==> src/rtl/alu_op_issuer.sv <==
// -----------------------------------------------------------------------------
// alu_op_issuer
//
// Front-end sequencer for a combinational ALU. A request (opcode, A, B, tag) is
// taken over a valid/ready handshake, issued to the ALU for exactly one cycle,
// and the ALU result is captured into a small in-order response FIFO together
// with the request tag. Illegal opcodes never reach the ALU. Each one produces
// an error response and bumps a saturating counter.
//
// Handshake semantics (both channels): a transfer happens on a rising edge
// where valid && ready are both high. A producer holding valid keeps its
// payload stable until the transfer. ready never depends combinationally on
// valid.
//
// Ports:
//   clk, rst_n                 clock, asynchronous active-low reset
//   req_valid/req_ready        request handshake
//   req_opcode/req_a/req_b     request opcode and operands
//   req_tag                    request identifier, returned unchanged
//   alu_a/alu_b/alu_opcode     registered operands to the ALU (hold when idle)
//   alu_en                     ALU enable, high only during the issue cycle
//   alu_result                 combinational ALU result
//   rsp_valid/rsp_ready        response handshake (FIFO head)
//   rsp_data/rsp_tag/rsp_err   response payload, all zero while FIFO empty
//   busy                       FSM not idle or responses pending
//   err_count                  saturating count of illegal opcodes
// -----------------------------------------------------------------------------
module alu_op_issuer #(
    parameter int DATA_W    = 16,
    parameter int TAG_W     = 4,
    parameter int RSP_DEPTH = 2,
    parameter int ERR_CNT_W = 8
) (
    input  logic                 clk,
    input  logic                 rst_n,
    input  logic                 req_valid,
    output logic                 req_ready,
    input  logic [3:0]           req_opcode,
    input  logic [DATA_W-1:0]    req_a,
    input  logic [DATA_W-1:0]    req_b,
    input  logic [TAG_W-1:0]     req_tag,
    output logic [DATA_W-1:0]    alu_a,
    output logic [DATA_W-1:0]    alu_b,
    output logic [3:0]           alu_opcode,
    output logic                 alu_en,
    input  logic [DATA_W-1:0]    alu_result,
    output logic                 rsp_valid,
    input  logic                 rsp_ready,
    output logic [DATA_W-1:0]    rsp_data,
    output logic [TAG_W-1:0]     rsp_tag,
    output logic                 rsp_err,
    output logic                 busy,
    output logic [ERR_CNT_W-1:0] err_count
);

    localparam int PTR_W = (RSP_DEPTH > 1) ? $clog2(RSP_DEPTH) : 1;
    localparam int CNT_W = $clog2(RSP_DEPTH + 1);
    localparam logic [PTR_W-1:0] PTR_LAST = PTR_W'(RSP_DEPTH - 1);
    localparam logic [CNT_W-1:0] CNT_FULL = CNT_W'(RSP_DEPTH);

    typedef enum logic [1:0] {
        ST_IDLE   = 2'd0,
        ST_ISSUE  = 2'd1,
        ST_REJECT = 2'd2
    } state_e;

    function automatic logic is_legal(input logic [3:0] op);
        return (op == 4'b0000) || (op == 4'b0001) ||
               (op == 4'b0010) || (op == 4'b0100);
    endfunction

    state_e               state_q, state_d;
    logic [TAG_W-1:0]     tag_q, tag_d;
    logic [DATA_W-1:0]    alu_a_q, alu_a_d;
    logic [DATA_W-1:0]    alu_b_q, alu_b_d;
    logic [3:0]           alu_op_q, alu_op_d;
    logic [ERR_CNT_W-1:0] err_cnt_q, err_cnt_d;

    logic [DATA_W-1:0]    fifo_data_q [RSP_DEPTH];
    logic [DATA_W-1:0]    fifo_data_d [RSP_DEPTH];
    logic [TAG_W-1:0]     fifo_tag_q  [RSP_DEPTH];
    logic [TAG_W-1:0]     fifo_tag_d  [RSP_DEPTH];
    logic                 fifo_err_q  [RSP_DEPTH];
    logic                 fifo_err_d  [RSP_DEPTH];
    logic [PTR_W-1:0]     wr_ptr_q, wr_ptr_d;
    logic [PTR_W-1:0]     rd_ptr_q, rd_ptr_d;
    logic [CNT_W-1:0]     cnt_q, cnt_d;

    logic                 can_accept;
    logic                 push;
    logic [DATA_W-1:0]    push_data;
    logic                 push_err;
    logic                 pop;

    // Acceptance looks only at the registered count. A pop in the same cycle
    // frees a slot that becomes visible one cycle later.
    assign can_accept = (state_q == ST_IDLE) && (cnt_q < CNT_FULL);
    assign rsp_valid  = (cnt_q != '0);
    assign pop        = rsp_valid && rsp_ready;

    // ---------------- sequencer: next state and outputs ----------------
    always_comb begin
        state_d   = state_q;
        tag_d     = tag_q;
        alu_a_d   = alu_a_q;
        alu_b_d   = alu_b_q;
        alu_op_d  = alu_op_q;
        err_cnt_d = err_cnt_q;
        req_ready = 1'b0;
        alu_en    = 1'b0;
        push      = 1'b0;
        push_data = '0;
        push_err  = 1'b0;
        case (state_q)
            ST_IDLE: begin
                req_ready = can_accept;
                if (req_valid && can_accept) begin
                    tag_d = req_tag;
                    if (is_legal(req_opcode)) begin
                        // ALU ports change only for legal requests, so a
                        // rejected request leaves them untouched.
                        alu_a_d  = req_a;
                        alu_b_d  = req_b;
                        alu_op_d = req_opcode;
                        state_d  = ST_ISSUE;
                    end else begin
                        state_d = ST_REJECT;
                    end
                end
            end
            ST_ISSUE: begin
                alu_en    = 1'b1;
                push      = 1'b1;
                push_data = alu_result;
                state_d   = ST_IDLE;
            end
            ST_REJECT: begin
                push     = 1'b1;
                push_err = 1'b1;
                if (err_cnt_q != '1) begin
                    err_cnt_d = err_cnt_q + 1'b1;
                end
                state_d = ST_IDLE;
            end
            default: begin
                state_d = ST_IDLE;
            end
        endcase
    end

    // ---------------- response FIFO next state ----------------
    always_comb begin
        fifo_data_d = fifo_data_q;
        fifo_tag_d  = fifo_tag_q;
        fifo_err_d  = fifo_err_q;
        wr_ptr_d    = wr_ptr_q;
        rd_ptr_d    = rd_ptr_q;
        cnt_d       = cnt_q;
        if (push) begin
            fifo_data_d[wr_ptr_q] = push_data;
            fifo_tag_d[wr_ptr_q]  = tag_q;
            fifo_err_d[wr_ptr_q]  = push_err;
            wr_ptr_d = (wr_ptr_q == PTR_LAST) ? '0 : wr_ptr_q + 1'b1;
        end
        if (pop) begin
            rd_ptr_d = (rd_ptr_q == PTR_LAST) ? '0 : rd_ptr_q + 1'b1;
        end
        case ({push, pop})
            2'b10:   cnt_d = cnt_q + 1'b1;
            2'b01:   cnt_d = cnt_q - 1'b1;
            default: cnt_d = cnt_q;
        endcase
    end

    // ---------------- state registers ----------------
    always_ff @(posedge clk or negedge rst_n) begin
        if (!rst_n) begin
            state_q   <= ST_IDLE;
            tag_q     <= '0;
            alu_a_q   <= '0;
            alu_b_q   <= '0;
            alu_op_q  <= '0;
            err_cnt_q <= '0;
            wr_ptr_q  <= '0;
            rd_ptr_q  <= '0;
            cnt_q     <= '0;
            for (int i = 0; i < RSP_DEPTH; i++) begin
                fifo_data_q[i] <= '0;
                fifo_tag_q[i]  <= '0;
                fifo_err_q[i]  <= 1'b0;
            end
        end else begin
            state_q     <= state_d;
            tag_q       <= tag_d;
            alu_a_q     <= alu_a_d;
            alu_b_q     <= alu_b_d;
            alu_op_q    <= alu_op_d;
            err_cnt_q   <= err_cnt_d;
            wr_ptr_q    <= wr_ptr_d;
            rd_ptr_q    <= rd_ptr_d;
            cnt_q       <= cnt_d;
            fifo_data_q <= fifo_data_d;
            fifo_tag_q  <= fifo_tag_d;
            fifo_err_q  <= fifo_err_d;
        end
    end

    // ---------------- outputs ----------------
    assign alu_a      = alu_a_q;
    assign alu_b      = alu_b_q;
    assign alu_opcode = alu_op_q;
    assign err_count  = err_cnt_q;
    assign busy       = (state_q != ST_IDLE) || rsp_valid;
    // The payload reads zero while empty instead of showing stale entries.
    assign rsp_data   = rsp_valid ? fifo_data_q[rd_ptr_q] : '0;
    assign rsp_tag    = rsp_valid ? fifo_tag_q[rd_ptr_q]  : '0;
    assign rsp_err    = rsp_valid ? fifo_err_q[rd_ptr_q]  : 1'b0;

endmodule

==> config.mk <==
export PLATFORM = asap7
export DESIGN_NAME = alu_op_issuer
export DESIGN_NICKNAME = d
export VERILOG_FILES = /design/src/rtl/alu_op_issuer.sv
export SDC_FILE = /design/constraint.sdc
export NUM_CORES = 1
export LEC_CHECK = 0
export BUFFER_PORTS_ARGS = -buffer_cell BUFx4_ASAP7_75t_R
export CAP_MARGIN = 20
export CELL_PAD_IN_SITES_DETAIL_PLACEMENT = 0
export CELL_PAD_IN_SITES_GLOBAL_PLACEMENT = 1
export CORE_MARGIN = 1
export CORE_UTILIZATION = 44
export CORNER = TC
export DETAILED_ROUTE_END_ITERATION = 12
export GPL_TIMING_DRIVEN = 0
export PLACE_DENSITY_LB_ADDON = 0.12
export SLEW_MARGIN = 20
export SYNTH_ARGS = -nofsm -noshare
export SYNTH_HDL_FRONTEND = slang
export SYNTH_SLANG_ARGS = --single-unit
==> constraint.sdc <==
# times in ps, capacitances in fF
create_clock -name clk -period 285 [get_ports clk]
set_clock_uncertainty 10 [all_clocks]
set_input_delay 42.75 -clock clk [delete_from_list [all_inputs] [get_ports clk]]
set_output_delay 42.75 -clock clk [all_outputs]
set_load 1 [all_outputs]
==> results of run 1 <==
## layout make-up
| type | count | area [um2] |
|---|---|---|
| buffer | 32 | 4.403 |
| clock buffer | 13 | 1.473 |
| clock inverter | 3 | 0.2770 |
| fill | 882 | 57.72 |
| inverter | 88 | 3.995 |
| multi-input combinational | 310 | 30.57 |
| sequential | 96 | 36.39 |
| tap | 94 | 2.741 |
| tie | 96 | 4.199 |
| timing repair buffer | 201 | 21.21 |
| timing repair inverter | 1 | 0.1021 |
## synthesized netlist by cell type
library cell   n  area, um2
AND2x2        61      5.336
AND3x1        33      2.887
AO21x1        49      4.287
AO21x2        29      2.960
AO22x1        16      2.100
AOI21x1        5     0.5832
AOI221x1       1     0.2041
BUFx2         26      1.895
BUFx3          3     0.2624
BUFx6f         5     0.7290
DFFASRHQNx1   96      36.39
INVx1         87      3.805
INVx4          1    0.08748
MAJx2          1     0.1312
NAND2x1       33      2.887
NOR2x1         8     0.6998
NOR3x1         2     0.3208
OA211x2       21      2.449
OA21x2        29      2.960
OR2x2          5     0.4374
OR3x1          7     0.6124
OR4x1          3     0.3062
OR5x1          2     0.2333
TIEHIx1        1    0.04374
XNOR2x2        4     0.6415
XOR2x2         1     0.1604
## sequential cells by signal, summed over array words and instances (netlist names)
signal	count
err_count	8
alu_b	16
wr_ptr_q	1
state_q	2
fifo_data_q	32
alu_opcode	4
tag_q	4
rd_ptr_q	1
alu_a	16
cnt_q	2
fifo_err_q	2
fifo_tag_q	8
## per-stage QoR
stage	hold slack [ps]	cells	cell area (um2)
detailed placement	51.08	846	93.37
finish	5.367	934	105.4
CTS	1.616	907	100.6
global route	0.4880	934	105.4
floorplan	11.59	624	77.57
global placement	49.24	846	93.37
## cell families after synthesis
logic type / count (synthesis) / synth area share, %
other: 1 / 0.05958
AO/OA/AOI/OAI: 150 / 21.17
AND/OR/NAND/NOR: 154 / 18.69
flip-flops: 96 / 49.57
adder cells (fa/ha/maj): 1 / 0.1787
buffers and inverters: 122 / 9.235
XOR/XNOR: 5 / 1.092
## worst max-delay path, delay by kind of cell, from the launching register on
family	cells	cell delay [ps]
AOI/OAI and AO/OA	1	40
buffers and inverters	3	66
DFF	1	63
and+or+nand+nor	1	13
## per-layer routing
layer  GRT usage, %  vias up
M1                -     2227
M2            19.91     3068
M3            18.15      346
M4            3.633       72
M5            3.287        0
M6                0        0
M7                0        -
## worst paths after layout
path | from | end | slack (ps) | depth (start not counted)
max | cnt_q[1] | rsp_data[0] | -17 | 5
min | rsp_ready | cnt_q[1] | 5 | 3
max reg2reg | cnt_q[1] | alu_a[11] | -5 | 9
min reg2reg | fifo_tag_q[7] | fifo_tag_q[7] | 50 | 1
max in group asynchronous | rst_n | alu_b[12] | 176 | 5
min in group asynchronous | rst_n | fifo_data_q[11] | 12 | 4
## power by group
group | switching [W] | internal, W
Sequential | 0.0000955 | 0.000639
Combinational | 0.000513 | 0.000790
Clock | 0.000136 | 0.0000992
Total | 0.000744 | 0.00153
## timing repair
item | 4_1_cts | 5_1_grt
gates cloned | 0 | 7
hold buffers | 40 | 3
endpoints found under the setup margin | 25 | 70
pin swaps | 0 | 4
gates resized for setup | 74 | 47
setup buffers | 6 | 16
hold endpoints to repair | 40 | 48
==> flow_summary_export.csv, run 1 <==
group,metric,value,unit
sta,fin_tns_setup,-398.9,ps
worst_setup_path,crit_path_start_kind,"register",
layout,diodes,0,
worst_setup_path,max_stage_delay,63,ps
sta,worst_pin_slew,68.37,ps
min_path,hold_path.class,"in -> reg",
floorplanning,die_w,14.92,um
sta,setup_slack,-17.31,ps
power_and_ir_drop,power_density,21570,nW/um2
placement,place.gp.congestion,0.5429,
placement,portBuffers,128,
clocking,clk_pin_slew,28,ps
clocking,cts_tree,"done",
worst_setup_path,worstPathArrival,250,ps
clocking,cts.sink_count,96,
synth,postSynthCellCount,529,
sta,final.period_utilization,106.1,%
clocking,clk_latency,65,ps
clocking,cts_root_buffer,"BUFx4",
grt,gr-total-overflow,0,
layout,final_cell_mix,"BUFx4, DFFASRHQNx1, TIEHIx1, INVx1, AND2x2",
worst_setup_path,crit_top_cell,"BUFx6f",
sta,fin_crit,302.3,ps
floorplanning,coreArea,163.1,um2
run_status,violations,"negative setup slack",
worst_setup_path,cp_max_fo,10,
layout,finalNetCount,895,
grt,track_usage,9.151,%
sta,rsz0062_at_grt,"true",
synth,ys.warnings.count,1,
routing,drt-m2-wl,620,um
routing,top_layer,"M5",
routing,wl,1.679,mm
synth,syn-cell-area,73.41,um2
worst_setup_path,cp-end-kind,"output port",
worst_setup_path,cp_slowest_cell,"DFFASRHQNx1",
grt,grt_start_max_net_pins,97,
routing,drc_errors,0,
synth,ys_ff_latch,96,
run_status,status,"finished, violations left",
worst_setup_path,path_class,"reg -> out",
placement,dp_hpwl,1.187,mm
floorplanning,dieArea,222.5,um2
clocking,cts_buffers,9,
worst_setup_path,worstPathRequired,232,ps
routing,routed_via_density,6.117,
sta,hold_viol,0,
placement,preCtsSetupSlack,6.659,ps
routing,drt_first_pass_iters,4,
grt,grt_pass1_vias,5489,
layout,syn_to_final_growth,43.54,%
routing,ant_nets,0,
sta,drv_slew,0,
routing,wire_per_inst,1.798,um
floorplanning,start_util,45.01,%
synth,ys_seq_area_share,49.57,%
layout,layout_commonest_cell,"BUFx4",
floorplanning,die_y,14.92,um
routing,num_vias,5713,
routing,m4_wirelength,169,um
floorplanning,rows,47,
power_and_ir_drop,power.total,0.002273,W
clocking,htree_levels,3,
worst_setup_path,crit_chain,"BUFx6f > NAND2x2 > BUFx6f > OA211x2 > BUFx6f",
grt,grt_pass1_wl,2.646,mm
layout,final_util,64.61,%
sta,slew_headroom,78.64,%
sta,fmax,3.308,GHz
power_and_ir_drop,ir_drop,5.007,mV
clocking,clk_path_buf_depth,2,
power_and_ir_drop,p_leak,86.77,nW
synth,syn_avg_cell_area,0.1388,um2
routing,wl_m3,824,um
flow_run,maxCapViolations,0,
routing,drtIter0Drc,106,
floorplanning,ios,129,
layout,final_layout_size_suffix_gt1_share,48.69,%
sta,finalSetupViolations,50,
synth,yosysUniqueCellTypes,26,
Power figures use the tool's default switching activity.
==> run 2: changes to the inputs <==
ABC_AREA = 1   (was not set)
==> flow_summary_export.csv, run 2 <==
group,metric,value,unit
run_status,status,"finished, violations left",
run_status,violations,"negative setup slack",
power_and_ir_drop,p_leak,77.54,nW
sta,rsz0062_at_grt,"true",
synth,syn-cell-area,71.59,um2
grt,grt_pass1_wl,2.498,mm
floorplanning,ios,129,
routing,drt_first_pass_iters,4,
layout,finalNetCount,829,
sta,fmax,3.315,GHz
routing,num_vias,5237,
grt,busiest_layer,"M2",
layout,final_layout_size_suffix_gt1_share,35.66,%
sta,drv_slew,0,
floorplanning,die_w,14.76,um
worst_setup_path,crit_path_start_kind,"register",
worst_setup_path,reg2reg_slack,10,ps
floorplanning,rows,46,
routing,drtIter0Drc,127,
layout,syn_to_final_growth,40.77,%
synth,ys_seq_area_share,50.84,%
synth,synth_flop_cell,"DFFASRHQNx1",
placement,dp.cells,791,
worst_setup_path,crit_top_cell,"BUFx6f",
worst_setup_path,worstPathArrival,249,ps
routing,wl,1.553,mm
clocking,clk_path_buf_depth,2,
layout,fill_cells,863,
layout,multiInputGateArea,28.49,um2
synth,ys.warnings.count,1,
power_and_ir_drop,switchingPower,0.0007184,W
synth,synth.top_cell.area_share,50.84,%
layout,layout.cells.non_filler,866,
clocking,clk_pin_slew,26,ps
grt,gr-total-overflow,0,
synth,synth_area_leader_cell,"DFFASRHQNx1",
placement,place.gp.congestion,0.5533,
synth,synth.most_common_cell,"DFFASRHQNx1",
worst_setup_path,cp_max_fo,7,
clocking,cts_tree,"done",
clocking,cts_root_buffer,"BUFx4",
worst_setup_path,max_stage_delay,71,ps
sta,final.period_utilization,105.8,%
layout,largest-register,"fifo_data_q",
clocking,cts.sink_count,96,
synth,postSynthCellCount,476,
floorplanning,coreArea,157.6,um2
flow_run,maxCapViolations,0,
placement,portBuffers,128,
power_and_ir_drop,power_frac_comb,53.0,%
min_path,min_to,"fifo_data_q[14]",
sta,fin_tns_setup,-291.4,ps
synth,async_flop_share,100.0,%
sta,finalSetupViolations,22,
sta,slew_headroom,49.44,%
floorplanning,dieArea,217.7,um2
layout,final_cell_mix,"BUFx4, DFFASRHQNx1, TIEHIx1, INVx1, BUFx2",
clocking,htree_levels,3,
worst_setup_path,path_class,"reg -> out",
layout,final_util,63.94,%
routing,drc_errors,0,
sta,hold_viol,0,
clocking,clk_latency,65,ps
layout,layout_commonest_cell,"BUFx4",
worst_setup_path,cp_slowest_cell,"DFFASRHQNx1",
routing,ant_nets,0,
min_path,hold_depth,3,
min_path,min_from,"alu_result[14]",
routing,wire_per_inst,1.793,um
synth,yosysUniqueCellTypes,25,
worst_setup_path,r2r-start,"cnt_q[1]",
power_and_ir_drop,clkPwrFrac,12.2,%
floorplanning,die_y,14.76,um
layout,diodes,0,
power_and_ir_drop,power.share.sequential,34.8,%
grt,m3_usage,18.39,%
synth,ys_ff_latch,96,
clocking,cts_buffers,9,
placement,preCtsSetupSlack,17.57,ps
sta,fin_crit,301.6,ps
grt,track_usage,9.063,%
min_path,hold_path.class,"in -> reg",
sta,setup_slack,-16.62,ps
worst_setup_path,ff2ff_path_depth,8,
layout,seq_area,36.39,um2
synth,syn_avg_cell_area,0.1504,um2
grt,grtUsagem4,3.539,%
sta,worst_pin_slew,161.8,ps
routing,routed_via_density,6.047,
placement,dp_hpwl,1.114,mm
grt,grt_start_max_net_pins,97,
floorplanning,start_util,45.42,%
layout,largest_reg_flops,32,
power_and_ir_drop,p_sw_share,34.80,%
worst_setup_path,cp-end-kind,"output port",
grt,grt_pass1_vias,5099,
power_and_ir_drop,internal_power,0.001346,W
power_and_ir_drop,ir_drop,5.827,mV
synth,netlist_top_cells_count,"DFFASRHQNx1, INVx1, AO21x1",
grt,grt.m2_usage,19.15,%
power_and_ir_drop,power_density,20480,nW/um2
sta,whs,5.862,ps
worst_setup_path,crit_chain,"NAND2x2 > BUFx6f > OA211x2 > BUFx6f",
worst_setup_path,worst_r2r_endpoint,"alu_b[7]",
worst_setup_path,worstPathRequired,232,ps
synth,synth.area.top_cells,"DFFASRHQNx1, NAND3x1, OAI21x1",
-- run 2: cell count changes after synthesis, sizes merged, moves of 5 or more --
| cell | before | now |
|---|---|---|
| AND2 | 61 | 3 |
| AO21 | 78 | 48 |
| AO22 | 16 | 0 |
| NAND3 | 0 | 35 |
| NOR2 | 8 | 18 |
| OA21 | 29 | 2 |
| OAI21 | 0 | 46 |
| OR2 | 5 | 0 |
| OR3 | 7 | 1 |
| XOR2 | 1 | 8 |
-- run 2: routing by layer --
layer | vias up | routed length [um]
M6 | 0 | 0
M2 | 2856 | 553
M3 | 285 | 783
M7 | - | 0
M5 | 2 | 63
M4 | 75 | 152
M1 | 2019 | -
-- run 2: power groups by stage --
stage               registers, W  clock network, W  logic [W]
floorplan               0.000719                 0   0.000588
global placement        0.000733                 0   0.000931
detailed placement      0.000735                 0   0.000939
finish                  0.000719          0.000251    0.00109
CTS                     0.000721          0.000257    0.00108
global route            0.000730          0.000269    0.00115
-- run 2: worst max-delay path by stage --
stage / from / end / slack, ps / cells after the start
after global placement: cnt_q[0] / rsp_tag[2] / 19 / 4
final: cnt_q[0] / rsp_data[11] / -17 / 4
after global routing: cnt_q[0] / rsp_data[14] / -27 / 4
after floorplan: state_q[0] / alu_a[0] / 41 / 5
after detailed placement: wr_ptr_q / fifo_data_q[9] / 18 / 4
after CTS: cnt_q[0] / rsp_tag[2] / -17 / 4
-- run 2: logic make-up after synthesis --
family                    Yosys count  share of synthesized area [%]
other                               1                        0.06110
and+or+nand+nor                   128                          19.33
buffers and inverters             121                          9.715
xor gates and xnor gates            9                          2.016
AOI/OAI and AO/OA                 121                          18.04
DFF                                96                          50.84
-- run 2: per-stage QoR --
stage                     power (W)  instance area [um2]
after CTS                  0.002058                98.93
after detailed placement   0.001674                91.49
after floorplan            0.001307                75.74
after global placement     0.001664                91.49
final                      0.002064                100.8
after global routing       0.002146                100.8
-- run 2: worst max-delay path: cells and delay by family (launching register included) --
family / cells / cell delay (ps)
buf+inv: 2 / 45
simple gates: 1 / 27
compound gates: 1 / 39
flops: 1 / 71
-- run 2: what timing repair did --
action,in CTS,in global routing
resized for setup,71,11
hold endpoints to repair,38,41
gates cloned,2,0
pin swaps,2,7
setup buffers,6,4
hold buffers,38,7
endpoints found under the setup margin,23,25
-- run 2: area by class of cell --
class	count	share of cell area, %
Multi-Input combinational cell	258	28.27
Tie cell	96	4.167
Clock inverter	1	0.07234
Sequential cell	96	36.11
Tap cell	92	2.662
Timing Repair Buffer	187	19.14
Buffer	31	3.776
Inverter	90	3.921
Clock buffer	15	1.881
==> run 3: changes to the inputs <==
CORE_UTILIZATION = 40   (was 44)
CTS_CLUSTER_SIZE = 8   (was not set)
clock period = 250 ps   (was 285 ps; I/O delays follow)
==> flow_summary_export.csv, run 3 (synthesis results as in run 2) <==
group,metric,value,unit
run_status,status,"finished, violations left",
run_status,violations,"negative setup slack",
sta,finalSetupViolations,67,
power_and_ir_drop,clkPwrFrac,10.1,%
worst_setup_path,path_class,"reg -> out",
worst_setup_path,cp-end-kind,"output port",
worst_setup_path,worstPathArrival,247,ps
worst_setup_path,max_stage_delay,62,ps
worst_setup_path,crit_path_start_kind,"register",
routing,m4_wirelength,152,um
layout,final_layout_size_suffix_gt1_share,43.20,%
min_path,min_to,"tag_q[3]",
routing,drc_errors,0,
routing,wl_m3,843,um
power_and_ir_drop,ir_drop,6.282,mV
worst_setup_path,ff2ff_path_depth,8,
routing,wire_per_inst,1.791,um
layout,largest-register,"fifo_data_q",
clocking,clk_latency,66,ps
grt,grt_start_max_net_pins,97,
power_and_ir_drop,power.share.sequential,32.8,%
clocking,clk_path_buf_depth,2,
min_path,hold_path.class,"in -> reg",
layout,layout.cells.non_filler,922,
floorplanning,start_util,40.57,%
clocking,cts_root_buffer,"BUFx4",
sta,drv_slew,0,
layout,multiInputGateArea,31.03,um2
routing,drt_first_pass_iters,4,
placement,dp.cells,797,
layout,syn_to_final_growth,55.48,%
floorplanning,die_w,15.38,um
power_and_ir_drop,internal_power,0.001639,W
power_and_ir_drop,power_density,22710,nW/um2
power_and_ir_drop,power.total,0.002528,W
sta,setup_slack,-44.62,ps
floorplanning,die_y,15.38,um
floorplanning,rows,49,
layout,finalNetCount,879,
routing,ant_nets,0,
sta,fmax,3.394,GHz
placement,place.gp.congestion,0.5586,
worst_setup_path,r2r-start,"cnt_q[1]",
worst_setup_path,crit_chain,"BUFx6f > BUFx12f > NAND2x2 > OA211x2 > BUFx6f",
grt,track_usage,8.421,%
power_and_ir_drop,power_frac_comb,57.0,%
power_and_ir_drop,p_sw_share,35.17,%
floorplanning,dieArea,236.5,um2
worst_setup_path,crit_top_cell,"BUFx6f",
layout,final_cell_mix,"BUFx4, DFFASRHQNx1, TIEHIx1, INVx1, BUFx2",
clocking,htree_levels,3,
layout,final_util,63.08,%
clocking,clk_pin_slew,27,ps
layout,largest_reg_flops,32,
worst_setup_path,cp_slowest_cell,"DFFASRHQNx1",
clocking,cts_tree,"done",
sta,worst_pin_slew,123.6,ps
grt,gr-total-overflow,0,
routing,num_vias,5454,
layout,layout_commonest_cell,"BUFx4",
worst_setup_path,worstPathRequired,203,ps
worst_setup_path,cp_max_fo,8,
sta,rsz0062_at_grt,"true",
sta,slew_headroom,61.39,%
min_path,min_from,"req_tag[3]",
clocking,cts.sink_count,96,
layout,seq_area,36.39,um2
worst_setup_path,reg2reg_slack,-29,ps
floorplanning,coreArea,176.5,um2
grt,grt_pass1_vias,5262,
routing,wl,1.651,mm
worst_setup_path,worst_r2r_endpoint,"alu_b[10]",
routing,drt-m2-wl,585,um
layout,diodes,0,
routing,routed_via_density,5.915,
sta,final.period_utilization,117.8,%
layout,fill_cells,911,
power_and_ir_drop,switchingPower,0.0008892,W
power_and_ir_drop,p_leak,94.82,nW
grt,grt_pass1_wl,2.526,mm
placement,portBuffers,128,
flow_run,maxCapViolations,0,
sta,fin_tns_setup,-1741,ps
sta,fin_crit,294.6,ps
clocking,cts_buffers,9,
min_path,hold_depth,3,
routing,drtIter0Drc,72,
placement,dp_hpwl,1.093,mm
sta,hold_viol,0,
floorplanning,ios,129,
run 3: worst max-delay path: cells and delay by family (launching register included):
family,cells,cell delay (ps)
DFF,1,62
and+or+nand+nor,1,8
buffers and inverters,3,70
AOI/OAI and AO/OA,1,38
run 3: layer usage:
layer  global-route usage (%)  share of wire (%)  up-vias
M1                          -                  -     2107
M2                      17.37                 35     2987
M3                      17.39                 51      292
M4                      3.374                9.2       68
M5                      3.065                4.2        0
M6                          0                  0        0
M7                          0                  0        -
run 3: final cells by class:
cell class / instances / area share (%)
sequential: 96 / 32.70
multi-input combinational: 258 / 27.88
timing repair buffer: 239 / 23.87
buffer: 29 / 4.139
tie: 96 / 3.773
inverter: 90 / 3.602
tap: 98 / 2.567
clock buffer: 14 / 1.336
clock inverter: 2 / 0.1441
run 3: repair_timing:
| item | 4_1_cts | 5_1_grt |
|---|---|---|
| setup buffers | 18 | 20 |
| hold endpoints to repair | 67 | 27 |
| hold buffers | 55 | 5 |
| resized for setup | 106 | 100 |
| pin swaps | 17 | 16 |
| endpoints found under the setup margin | 97 | 94 |
| gates cloned | 5 | 7 |
run 3: worst max-delay path by stage:
stage / from / endpoint / slack [ps] / cells past startpoint
2_1_floorplan: state_q[0] / alu_a[0] / 6 / 5
3_3_place_gp: wr_ptr_q / fifo_data_q[0] / -16 / 4
3_5_place_dp: wr_ptr_q / fifo_data_q[2] / -16 / 4
4_1_cts: rd_ptr_q / rsp_data[1] / -47 / 5
5_1_grt: cnt_q[0] / rsp_tag[1] / -55 / 4
6_report: rd_ptr_q / rsp_data[2] / -45 / 5
run 3: power by group through the flow:
stage	Sequential (W)	Combinational, W	Clock (W)
3_3_place_gp	0.000836	0.00106	0
3_5_place_dp	0.000837	0.00107	0
6_report	0.000830	0.00144	0.000256
2_1_floorplan	0.000819	0.000671	0
5_1_grt	0.000843	0.00151	0.000272
4_1_cts	0.000824	0.00130	0.000262
run 3: stage by stage:
stage               hold slack (ps)  setup WS (ps)  area, um2
global route                  1.580         -54.89      111.3
detailed placement            46.67         -15.98      91.66
global placement              46.56         -16.15      91.66
CTS                         0.07024         -47.48      102.9
floorplan                     6.337          5.793      75.74
finish                        5.955         -44.62      111.3
